--- src/rtl/adder_pkg.sv ---
// Shared definitions for the four-operand adder sequencer: state encoding,
// datapath select codes and the per-state strobe decode.
package adder_pkg;

  typedef enum logic [2:0] {
    ST_IDLE    = 3'd0,
    ST_LOAD    = 3'd1,
    ST_ADD_AB  = 3'd2,
    ST_ADD_C   = 3'd3,
    ST_ADD_D   = 3'd4,
    ST_PUBLISH = 3'd5,
    ST_DONE    = 3'd6
  } state_t;

  localparam logic [1:0] BSEL_AB  = 2'b00;
  localparam logic [1:0] BSEL_C   = 2'b01;
  localparam logic [1:0] BSEL_D   = 2'b10;
  localparam logic [1:0] BSEL_NOP = 2'b11;

  localparam logic ASEL_AB  = 1'b1;
  localparam logic ASEL_NOP = 1'b0;

  typedef struct packed {
    logic       load;
    logic       asel;
    logic [1:0] bsel;
    logic       oe;
    logic       busy;
    logic       done;
  } strobes_t;

  // Every state requests at most one datapath operation; anything not listed is a no-op.
  function automatic strobes_t decodeStrobes(input state_t s);
    strobes_t r;
    r.load = 1'b0;
    r.asel = ASEL_NOP;
    r.bsel = BSEL_NOP;
    r.oe   = 1'b0;
    r.busy = (s != ST_IDLE);
    r.done = (s == ST_DONE);
    case (s)
      ST_LOAD:    r.load = 1'b1;
      ST_ADD_AB: begin
        r.asel = ASEL_AB;
        r.bsel = BSEL_AB;
      end
      ST_ADD_C:   r.bsel = BSEL_C;
      ST_ADD_D:   r.bsel = BSEL_D;
      ST_PUBLISH: r.oe = 1'b1;
      default:    r.load = 1'b0;
    endcase
    return r;
  endfunction

endpackage

--- src/rtl/adder_seq_counter.sv ---
// Generic wrapping up-counter with enable and asynchronous active-low clear.
module adder_seq_counter #(
  parameter int CNT_W = 8
) (
  input  logic             i_clk,
  input  logic             i_clr_n,
  input  logic             i_en,
  output logic [CNT_W-1:0] o_count
);

  logic [CNT_W-1:0] r_count;

  always_ff @(posedge i_clk or negedge i_clr_n) begin
    if (!i_clr_n) begin
      r_count <= '0;
    end else if (i_en) begin
      r_count <= r_count + 1'b1;
    end
  end

  assign o_count = r_count;

endmodule

--- src/rtl/adder_sequencer.sv ---
// Control FSM for the four-operand adder datapath: loads operands, steps the
// accumulate selects, publishes the sum and reports completion to the host.
module adder_sequencer
  import adder_pkg::*;
#(
  parameter int CNT_W     = 8,
  parameter int DONE_HOLD = 1
) (
  input  logic             clk,
  input  logic             rst,
  input  logic             start,
  input  logic             abort,
  input  logic             add_c_en,
  input  logic             add_d_en,
  output logic             aload,
  output logic             bload,
  output logic             cload,
  output logic             dload,
  output logic             asel,
  output logic [1:0]       bsel,
  output logic             output_enable,
  output logic             busy,
  output logic             done,
  output logic [CNT_W-1:0] run_count
);

  localparam logic [3:0] HOLD_LAST = 4'(DONE_HOLD - 1);

  state_t   r_state;
  state_t   w_nextState;
  strobes_t r_strobes;
  logic     r_cEn;
  logic     r_dEn;
  logic [3:0] r_holdCnt;
  logic     w_doneEntry;

  always_comb begin
    w_nextState = r_state;
    case (r_state)
      ST_IDLE:    if (start && !abort) w_nextState = ST_LOAD;
      ST_LOAD:    w_nextState = abort ? ST_IDLE : ST_ADD_AB;
      ST_ADD_AB: begin
        if (abort)      w_nextState = ST_IDLE;
        else if (r_cEn) w_nextState = ST_ADD_C;
        else if (r_dEn) w_nextState = ST_ADD_D;
        else            w_nextState = ST_PUBLISH;
      end
      ST_ADD_C: begin
        if (abort)      w_nextState = ST_IDLE;
        else if (r_dEn) w_nextState = ST_ADD_D;
        else            w_nextState = ST_PUBLISH;
      end
      ST_ADD_D:   w_nextState = abort ? ST_IDLE : ST_PUBLISH;
      ST_PUBLISH: w_nextState = abort ? ST_IDLE : ST_DONE;
      ST_DONE:    if (r_holdCnt == 4'd0) w_nextState = ST_IDLE;
      default:    w_nextState = ST_IDLE;
    endcase
  end

  assign w_doneEntry = (r_state == ST_PUBLISH) && (w_nextState == ST_DONE);

  // Strobes are decoded from the next state so they line up with the registered state.
  always_ff @(posedge clk or negedge rst) begin
    if (!rst) begin
      r_state   <= ST_IDLE;
      r_strobes <= decodeStrobes(ST_IDLE);
      r_cEn     <= 1'b0;
      r_dEn     <= 1'b0;
      r_holdCnt <= 4'd0;
    end else begin
      r_state   <= w_nextState;
      r_strobes <= decodeStrobes(w_nextState);
      if (r_state == ST_IDLE && w_nextState == ST_LOAD) begin
        r_cEn <= add_c_en;
        r_dEn <= add_d_en;
      end
      if (w_doneEntry) begin
        r_holdCnt <= HOLD_LAST;
      end else if (r_state == ST_DONE && r_holdCnt != 4'd0) begin
        r_holdCnt <= r_holdCnt - 4'd1;
      end
    end
  end

  adder_seq_counter #(
    .CNT_W (CNT_W)
  ) u_runCounter (
    .i_clk   (clk),
    .i_clr_n (rst),
    .i_en    (w_doneEntry),
    .o_count (run_count)
  );

  assign aload         = r_strobes.load;
  assign bload         = r_strobes.load;
  assign cload         = r_strobes.load;
  assign dload         = r_strobes.load;
  assign asel          = r_strobes.asel;
  assign bsel          = r_strobes.bsel;
  assign output_enable = r_strobes.oe;
  assign busy          = r_strobes.busy;
  assign done          = r_strobes.done;

endmodule
--- config.mk ---
export PLATFORM = asap7
export DESIGN_NAME = adder_sequencer
export DESIGN_NICKNAME = d
export VERILOG_FILES = /design/src/rtl/adder_pkg.sv /design/src/rtl/adder_seq_counter.sv /design/src/rtl/adder_sequencer.sv
export SDC_FILE = /design/constraint.sdc
export NUM_CORES = 1
export LEC_CHECK = 0
export BUFFER_PORTS_ARGS = -buffer_cell BUFx2_ASAP7_75t_R
export CAP_MARGIN = 20
export CORE_MARGIN = 1
export CORE_UTILIZATION = 57
export CORNER = TC
export CTS_BUF_LIST = BUFx8_ASAP7_75t_R
export DETAILED_ROUTE_END_ITERATION = 10
export GPL_TIMING_DRIVEN = 1
export HOLD_SLACK_MARGIN = 12.0
export PLACE_DENSITY = 0.81
export SETUP_SLACK_MARGIN = 2.0
export SLEW_MARGIN = 25
export SYNTH_ARGS = -nofsm -noshare
export SYNTH_HDL_FRONTEND = slang
export SYNTH_SLANG_ARGS = --single-unit
--- constraint.sdc ---
# times in ps, capacitances in fF
create_clock -name clk -period 290 [get_ports clk]
set_clock_uncertainty 15 [all_clocks]
set_input_delay 29 -clock clk [delete_from_list [all_inputs] [get_ports clk]]
set_output_delay 29 -clock clk [all_outputs]
set_load 5 [all_outputs]
--- asap7_excerpts/config.mk ---
# From asap7/config.mk (excerpt)
# A value set with ?= is a default, which the design's own settings replace.
export DONT_USE_CELLS          = *x1p*_ASAP7* *xp*_ASAP7*
export DONT_USE_CELLS          += SDF* ICG*
export MIN_ROUTING_LAYER       ?= M2
export MIN_CLK_ROUTING_LAYER   ?= M4
export MAX_ROUTING_LAYER       ?= M7
--- asap7_excerpts/tech.lef ---
# From asap7/lef/asap7_tech_1x_201209.lef (excerpt)
LAYER M2
  TYPE ROUTING ;
  DIRECTION HORIZONTAL ;
  WIDTH 0.018 ;
  PITCH 0.045 0.036 ;
END M2
LAYER M3
  TYPE ROUTING ;
  DIRECTION VERTICAL ;
  PITCH 0.036 ;
  WIDTH 0.018 ;
END M3
LAYER M4
  TYPE ROUTING ;
  DIRECTION HORIZONTAL ;
  PITCH 0.048 ;
  WIDTH 0.024 ;
END M4
LAYER M5
  TYPE ROUTING ;
  DIRECTION VERTICAL ;
  PITCH 0.048 ;
  WIDTH 0.024 ;
END M5
LAYER M6
  TYPE ROUTING ;
  DIRECTION HORIZONTAL ;
  PITCH 0.064 ;
  WIDTH 0.032 ;
END M6
LAYER M7
  TYPE ROUTING ;
  DIRECTION VERTICAL ;
  PITCH 0.064 ;
  WIDTH 0.032 ;
  TYPE ROUTING ;
  DIRECTION VERTICAL ;
END M7
# From asap7/lef/asap7sc7p5t_28_R_1x_220121a.lef (excerpt)
SITE asap7sc7p5t
  CLASS CORE ;
  SIZE 0.054 BY 0.270 ;
END asap7sc7p5t
--- asap7_excerpts/setRC.tcl ---
# From asap7/setRC.tcl (excerpt)
# Resistance in kohm and capacitance in fF, per um of wire. Final timing uses extracted values instead.
set_layer_rc -layer M2 -resistance 4.62311E-02 -capacitance 1.84542E-01
set_layer_rc -layer M3 -resistance 3.63251E-02 -capacitance 1.53955E-01
set_layer_rc -layer M4 -resistance 2.03083E-02 -capacitance 1.89434E-01
set_layer_rc -layer M5 -resistance 1.93005E-02 -capacitance 1.71593E-01
set_layer_rc -layer M6 -resistance 1.18619E-02 -capacitance 1.76146E-01
set_layer_rc -layer M7 -resistance 1.25311E-02 -capacitance 1.47030E-01
set_wire_rc -signal -resistance 3.23151E-02 -capacitance 1.73323E-01
set_wire_rc -clock -resistance 5.13971E-02 -capacitance 1.44549E-01
--- asap7_excerpts/cells.lib ---
/* An excerpt, not the whole library; the values are those that the flow read. It holds, for a
   selection of cell families, the type with the most total area after synthesis. It also covers
   part of the worst setup path after layout. Delay tables are given for some arcs of that path, cut
   to the rows and columns near its slews and loads. Of an arc's conditions, only those that set its
   delay on the path are kept. All files have the units and conditions of the first. Everything else
   is left out. */
/* asap7/lib/NLDM/asap7sc7p5t_INVBUF_RVT_TT_nldm_220122.lib.gz */
library (asap7sc7p5t_INVBUF_RVT_TT_nldm_211120) {
  delay_model : table_lookup;
  capacitive_load_unit (1,ff);
  leakage_power_unit : "1pW";
  time_unit : "1ps";
  voltage_unit : "1V";
  nom_temperature : 25;
  nom_voltage : 0.7;
  operating_conditions (PVT_0P7V_25C) {
    process : 1;
    temperature : 25;
    voltage : 0.7;
  }
  lu_table_template (delay_template_7x7_x1) {
    variable_1 : input_net_transition;
    variable_2 : total_output_net_capacitance;
  }
  cell (INVx1_ASAP7_75t_R) {
    area : 0.04374;
    leakage_power () {
      value : 51.1588;
    }
    pin (Y) {
      direction : output;
      function : "!A";
    }
    pin (A) {
      direction : input;
      capacitance : 0.619928;
    }
  }
  cell (INVx3_ASAP7_75t_R) {
    area : 0.0729;
    pin (Y) {
      direction : output;
      function : "!A";
      timing () {
        related_pin : "A";
        timing_sense : negative_unate;
        timing_type : combinational;
        cell_fall (delay_template_7x7_x1) {
          index_1 ("20, 40");
          index_2 ("1.44, 2.88, 5.76");
          values ( \
            "8.38607, 10.9878, 14.9703", \
            "10.9016, 14.5221, 19.9901" \
          );
        }
      }
    }
    pin (A) {
      direction : input;
      capacitance : 1.76686;
    }
  }
}
/* asap7/lib/NLDM/asap7sc7p5t_OA_RVT_TT_nldm_211120.lib.gz */
library (asap7sc7p5t_OA_RVT_TT_nldm_211120) {
  cell (OA21x2_ASAP7_75t_R) {
    area : 0.10206;
    leakage_power () {
      value : 177.822;
    }
    pin (Y) {
      direction : output;
      function : "(A1 * B) + (A2 * B)";
    }
    pin (A1) {
      direction : input;
      capacitance : 0.554684;
    }
    pin (A2) {
      direction : input;
      capacitance : 0.584891;
    }
    pin (B) {
      direction : input;
      capacitance : 0.572654;
    }
  }
}
/* asap7/lib/NLDM/asap7sc7p5t_SEQ_RVT_TT_nldm_220123.lib */
library (asap7sc7p5t_SEQ_RVT_TT_nldm_220123) {
  lu_table_template (delay_template_7x7) {
    variable_1 : input_net_transition;
    variable_2 : total_output_net_capacitance;
  }
  cell (DFFASRHQNx1_ASAP7_75t_R) {
    area : 0.37908;
    leakage_power () {
      value : 288.555;
    }
    pin (QN) {
      direction : output;
      function : "IQN";
      timing () {
        related_pin : "CLK";
        timing_sense : non_unate;
        timing_type : rising_edge;
        cell_rise (delay_template_7x7) {
          index_1 ("5, 10, 20");
          index_2 ("0.72, 1.44, 2.88");
          values ( \
            "51.286, 56.4726, 65.0016", \
            "53.0107, 58.1956, 66.7304", \
            "56.3661, 61.5683, 70.0939" \
          );
        }
      }
    }
    pin (CLK) {
      direction : input;
      capacitance : 0.462899;
    }
    pin (D) {
      direction : input;
      capacitance : 0.561679;
    }
    pin (RESETN) {
      direction : input;
      capacitance : 0.73979;
    }
    pin (SETN) {
      direction : input;
      capacitance : 1.07945;
    }
    ff (IQN,IQNN) {
      clear : "!SETN";
      clocked_on : "CLK";
      next_state : "!D";
      preset : "!RESETN";
    }
  }
}
/* asap7/lib/NLDM/asap7sc7p5t_SIMPLE_RVT_TT_nldm_211120.lib.gz */
library (asap7sc7p5t_SIMPLE_RVT_TT_nldm_211120) {
  lu_table_template (delay_template_7x7_x1) {
    variable_1 : input_net_transition;
    variable_2 : total_output_net_capacitance;
  }
  cell (OR4x1_ASAP7_75t_R) {
    area : 0.10206;
    leakage_power () {
      value : 88.8269;
    }
    pin (Y) {
      direction : output;
      function : "(A) + (B) + (C) + (D)";
      timing () {
        related_pin : "A";
        timing_sense : positive_unate;
        timing_type : combinational;
        cell_fall (delay_template_7x7_x1) {
          index_1 ("10, 20");
          index_2 ("5.76, 11.52, 23.04");
          values ( \
            "54.2586, 73.9771, 111.687", \
            "56.5837, 76.3293, 114.017" \
          );
        }
      }
      timing () {
        related_pin : "C";
        timing_sense : positive_unate;
        timing_type : combinational;
        cell_fall (delay_template_7x7_x1) {
          index_1 ("40, 80");
          index_2 ("0.72, 1.44");
          values ( \
            "42.902, 46.9748", \
            "48.9047, 53.1594" \
          );
        }
      }
    }
    pin (A) {
      direction : input;
      capacitance : 0.596175;
    }
    pin (B) {
      direction : input;
      capacitance : 0.551855;
    }
    pin (C) {
      direction : input;
      capacitance : 0.547777;
    }
    pin (D) {
      direction : input;
      capacitance : 0.567232;
    }
  }
  cell (XNOR2x2_ASAP7_75t_R) {
    area : 0.16038;
    leakage_power () {
      value : 236.537;
    }
    pin (Y) {
      direction : output;
      function : "(A * B) + (!A * !B)";
      timing () {
        related_pin : "B";
        timing_sense : negative_unate;
        timing_type : combinational;
        when : "!A";
        cell_rise (delay_template_7x7_x1) {
          index_1 ("10, 20, 40");
          index_2 ("1.44, 2.88");
          values ( \
            "29.7374, 33.0178", \
            "32.7222, 36.0274", \
            "37.669, 40.9712" \
          );
        }
      }
    }
    pin (A) {
      direction : input;
      capacitance : 0.972655;
    }
    pin (B) {
      direction : input;
      capacitance : 0.940348;
    }
  }
}
# Use of the excerpt's cells after synthesis
[synth_cell_usage]
columns = ["cell", "count", "area_um2"]
rows = [
  ["DFFASRHQNx1", 24, 9.098],
  ["INVx1", 25, 1.094],
  ["OR4x1", 7, 0.714],
  ["XNOR2x2", 4, 0.642],
  ["OA21x2", 5, 0.510],
  ["INVx3", 1, 0.073],
  ["other types (19)", 44, 4.593],
  ["all cells", 110, 16.723],
]

# Cell delays on the worst setup path of the routed design
# With extracted wires. A load is pins plus wire; the timer also models wire resistance, so a delay can differ from the table's value at that load.
[layout_path_start]
path_kind = "register to register"
launch_clk_at_ps = 45.4
[layout_path_arcs]
columns = ["cell", "arc", "edge_in_out", "input_wire_delay_ps", "input_transition_ps", "load_fF", "cell_delay_ps"]
rows = [
  ["DFFASRHQNx1", "CLK to QN", "rise to rise", 0.0, 16.6, 2.55, 66.9],
  ["INVx3", "A to Y", "rise to fall", 0.1, 36.7, 3.79, 15.4],
  ["OR4x1", "A to Y", "fall to fall", 0.4, 17.9, 8.40, 64.2],
  ["OR4x1", "C to Y", "fall to fall", 0.8, 68.9, 1.16, 49.8],
  ["XNOR2x2", "B to Y", "fall to rise", 0.2, 18.1, 0.75, 30.6],
]
[layout_capture]
arrival_time_ps = 273.9
required_time_ps = 303.9
setup_slack_ps = 30.0

==> impl_metrics.json <==
{
  "rows": 19,
  "antenna_cells": 0,
  "power_switching_share_pct": 37.3,
  "fin_area_sq_um": 22.0,
  "maxClockFrequency_mhz": 3850,
  "io-pin-count": 24,
  "fin_tns_setup_ps": 0,
  "cell_internal_pwr_mw": 0.213,
  "worstSkewPairLatency_ps": 45,
  "period_share_pct": 89.7,
  "synth.ff_latch_count": 24,
  "max-cap-violations": 0,
  "whs_ps": 15.9,
  "grt-ovfl-total": 0,
  "postLayoutSetupSlackWorst_ps": 30.0,
  "wl_m4_um": 33,
  "min_path_type": "in -> reg",
  "final_max_tran_viols": 0,
  "core_region_area_sq_um": 27.4,
  "timing.final.hold_violations": 0,
  "drt_wl_cell_um": 1.36,
  "p_per_cell_area_nw_per_um2": 15500,
  "multiInputGateArea_sq_um": 6.05,
  "ff2ff_path_depth": 4,
  "vias_per_cell": 5.67,
  "number_of_filler_instances_in_the_final_layout": 121,
  "finalSetupViolCount": 0,
  "clk_pin_slew_ps": 17,
  "crit_path_max_incr_delay_ps": 67,
  "dp_wirelength_um": 208,
  "antenna_left": 0,
  "wl_um": 284,
  "timing.rr.start": "r_state[1]",
  "run_status": "finished clean",
  "routedLengthm2_um": 90,
  "yosysSeqAreaShare_pct": 54.4,
  "grt.total_usage_pct": 6.79,
  "initial_utilization_pct": 61.0,
  "power.share.clock_pct": 22.5,
  "whs_path_depth": 4,
  "globalplace.congestion": 0.489,
  "dieHeight_um": 7.42,
  "final_nets": 178,
  "drc": 0,
  "vias_in_the_first_global_route": 1114,
  "clk_root_buffer_cell": "BUFx8_ASAP7_75t_R",
  "h-tree-depth": 1,
  "area.sequential_sq_um": 9.10,
  "power.combinational.fraction_pct": 39.6,
  "post_synth_instance_area_sq_um": 16.7,
  "holdPathEnd": "asel",
  "yosysUniqueCellTypes": 25,
  "path_max_fanout": 9,
  "post_cts.repair.setup_buffers": 0,
  "die_w_um": 7.42,
  "clockBufferDepth": 2,
  "tightest_slew_ps": 95.0,
  "hp-start": "abort",
  "crit_path_top_delay_cell": "DFFASRHQNx1_ASAP7_75t_R",
  "drt_first_pass_iters": 2,
  "setup.worst_path.end_class": "register",
  "routed_length_on_m3_um": 143,
  "dpl-instance-area_sq_um": 20.5,
  "netlist_instances": 110,
  "vias": 1185,
  "total_leakage_power_nw": 15.1,
  "reg2reg_setup_slack_ps": 30,
  "drive_gt1_share_pct": 35.7,
  "first_pass_grt_wire_length_um": 498,
  "cts_resized": 0,
  "tritoncts_clock_tree": "built",
  "cts-buffers-inserted": 3,
  "timing.rr.end": "u_runCounter.o_count[6]",
  "start_kind": "register",
  "synthesis_warning_total": 1,
  "preCtsSetupSlack_ps": 33.5,
  "area_growth_syn_to_layout_pct": 31.6,
  "rsz_0062_raised_after_global_routing": "no",
  "numClockSinks": 24,
  "port-buffer-count": 23,
  "slew-limit-headroom_pct": 70.3,
  "timing.critical_path.arrival_ps": 274,
  "path_common_cell": "OR4x1_ASAP7_75t_R",
  "dieArea_sq_um": 55.0,
  "vdd_drop_max_v": 0.00891,
  "worst-endpoint-required_ps": 304,
  "total_switching_power_mw": 0.127,
  "crit_chain": "INVx3, OR4x1, OR4x1, XNOR2x2",
  "share_seq_of_total_power_pct": 37.9,
  "layout_min_cycle_time_ps": 260,
  "timing.setup.critical_path_class": "reg -> reg",
  "maximum_number_of_pins_on_one_net_before_global_route_repair": 23,
  "avgSynthCellArea_sq_um": 0.152,
  "drtIter0Drc": 41
}
==> Yosys cell counts <==
library cell | number | area share (%)
TIEHIx1_ASAP7_75t_R | 1 | 0.26
OA211x2_ASAP7_75t_R | 1 | 0.70
NAND2x2_ASAP7_75t_R | 1 | 0.87
BUFx6f_ASAP7_75t_R | 1 | 0.87
INVx3_ASAP7_75t_R | 1 | 0.44
AND2x2_ASAP7_75t_R | 4 | 2.1
OR4x1_ASAP7_75t_R | 7 | 4.3
AO21x1_ASAP7_75t_R | 2 | 1.0
XNOR2x2_ASAP7_75t_R | 4 | 3.8
BUFx2_ASAP7_75t_R | 3 | 1.3
AND4x1_ASAP7_75t_R | 3 | 1.8
AND5x1_ASAP7_75t_R | 1 | 0.70
OR2x2_ASAP7_75t_R | 2 | 1.0
AO211x2_ASAP7_75t_R | 1 | 1.4
NOR2x1_ASAP7_75t_R | 1 | 0.52
DFFASRHQNx1_ASAP7_75t_R | 24 | 54
OAI21x1_ASAP7_75t_R | 4 | 2.8
INVx1_ASAP7_75t_R | 25 | 6.5
AOI21x1_ASAP7_75t_R | 1 | 0.70
OA21x2_ASAP7_75t_R | 5 | 3.1
OR3x1_ASAP7_75t_R | 4 | 2.1
OR5x1_ASAP7_75t_R | 2 | 1.4
AND3x1_ASAP7_75t_R | 5 | 2.6
XNOR2x1_ASAP7_75t_R | 3 | 3.1
NAND2x1_ASAP7_75t_R | 4 | 2.1
==> cell families (layout without fill, tap and decap cells) <==
| kind of cell | count (synthesis) | in the layout | share of synthesized area [%] |
|---|---|---|---|
| flip-flops | 24 | 24 | 54.4 |
| XOR/XNOR | 7 | 7 | 6.97 |
| buffers and inverters | 30 | 68 | 9.15 |
| AND/OR/NAND/NOR | 34 | 34 | 19.5 |
| other | 1 | 24 | 0.262 |
| AO/OA/AOI/OAI | 14 | 14 | 9.68 |
==> layout by cell type (no fill, tap or decap), types with 2 or more instances in the layout <==
master / synthesis / routed
INVx1_ASAP7_75t_R: 25 / 25
OR2x2_ASAP7_75t_R: 2 / 2
AND2x2_ASAP7_75t_R: 4 / 4
OR4x1_ASAP7_75t_R: 7 / 7
NAND2x1_ASAP7_75t_R: 4 / 4
XNOR2x1_ASAP7_75t_R: 3 / 3
AND3x1_ASAP7_75t_R: 5 / 5
BUFx3_ASAP7_75t_R: 0 / 4
OR5x1_ASAP7_75t_R: 2 / 2
AO21x1_ASAP7_75t_R: 2 / 2
OR3x1_ASAP7_75t_R: 4 / 4
XNOR2x2_ASAP7_75t_R: 4 / 4
AND4x1_ASAP7_75t_R: 3 / 3
TIEHIx1_ASAP7_75t_R: 1 / 24
OA21x2_ASAP7_75t_R: 5 / 5
BUFx8_ASAP7_75t_R: 0 / 4
DFFASRHQNx1_ASAP7_75t_R: 24 / 24
BUFx2_ASAP7_75t_R: 3 / 34
OAI21x1_ASAP7_75t_R: 4 / 4
==> power groups by stage <==
stage,logic (mW),clock network [mW],registers (mW)
6_report,0.135,0.0764,0.129
5_1_grt,0.141,0.0796,0.130
4_1_cts,0.135,0.0769,0.129
3_5_place_dp,0.132,0,0.130
3_3_place_gp,0.131,0,0.130
2_1_floorplan,0.0984,0,0.131
==> stage by stage <==
step           utilization (%)  power [mW]  instances
3_5_place_dp              74.7       0.263        194
2_1_floorplan                -       0.230        133
5_1_grt                   80.2       0.350        209
6_report                  80.2       0.340        209
3_3_place_gp              74.7       0.261        194
4_1_cts                   80.2       0.341        209
==> worst max-delay path, delay by kind of cell, from the launching register on <==
family | cells | cell delay, ps
simple gates | 2 | 114
buf+inv | 1 | 15
xor+xnor | 1 | 31
flops | 1 | 67
==> how the worst max path moves through the flow <==
| stage | startpoint | endpoint | slack, ps | depth (start not counted) |
|---|---|---|---|---|
| after floorplan | r_state[1] | u_runCounter.o_count[2] | 30 | 5 |
| after global placement | r_state[1] | u_runCounter.o_count[7] | 37 | 4 |
| after detailed placement | r_state[1] | u_runCounter.o_count[7] | 33 | 4 |
| after CTS | r_state[1] | u_runCounter.o_count[6] | 31 | 4 |
| after global routing | r_state[1] | u_runCounter.o_count[6] | 28 | 4 |
| final | r_state[1] | u_runCounter.o_count[6] | 30 | 4 |
==> state kept, by name, summed over array words and instances (netlist names), 2 cells and up <==
| signal | count |
|---|---|
| bsel | 2 |
| r_holdCnt | 4 |
| r_state | 3 |
| u_runCounter.o_count | 8 |
==> cell type report <==
class / count / area share, %
Timing Repair Buffer: 38 / 12.9
Inverter: 26 / 5.30
Clock buffer: 4 / 3.18
Multi-Input combinational cell: 55 / 27.5
Tie cell: 24 / 4.77
Tap cell: 38 / 5.04
Sequential cell: 24 / 41.4
==> metal layers <==
layer	track usage, %	part of all wire (%)
M2	14.5	32
M3	13.8	50
M4	1.96	12
M5	3.10	5.3
M6	0	0
M7	0	0
==> repair_timing <==
item | 4_1_cts | 5_1_grt
hold buffers | 11 | 0
endpoints found under the hold margin | 29 | 0
endpoints found under the setup margin | 0 | 0
(Power assumes the default switching activity.)
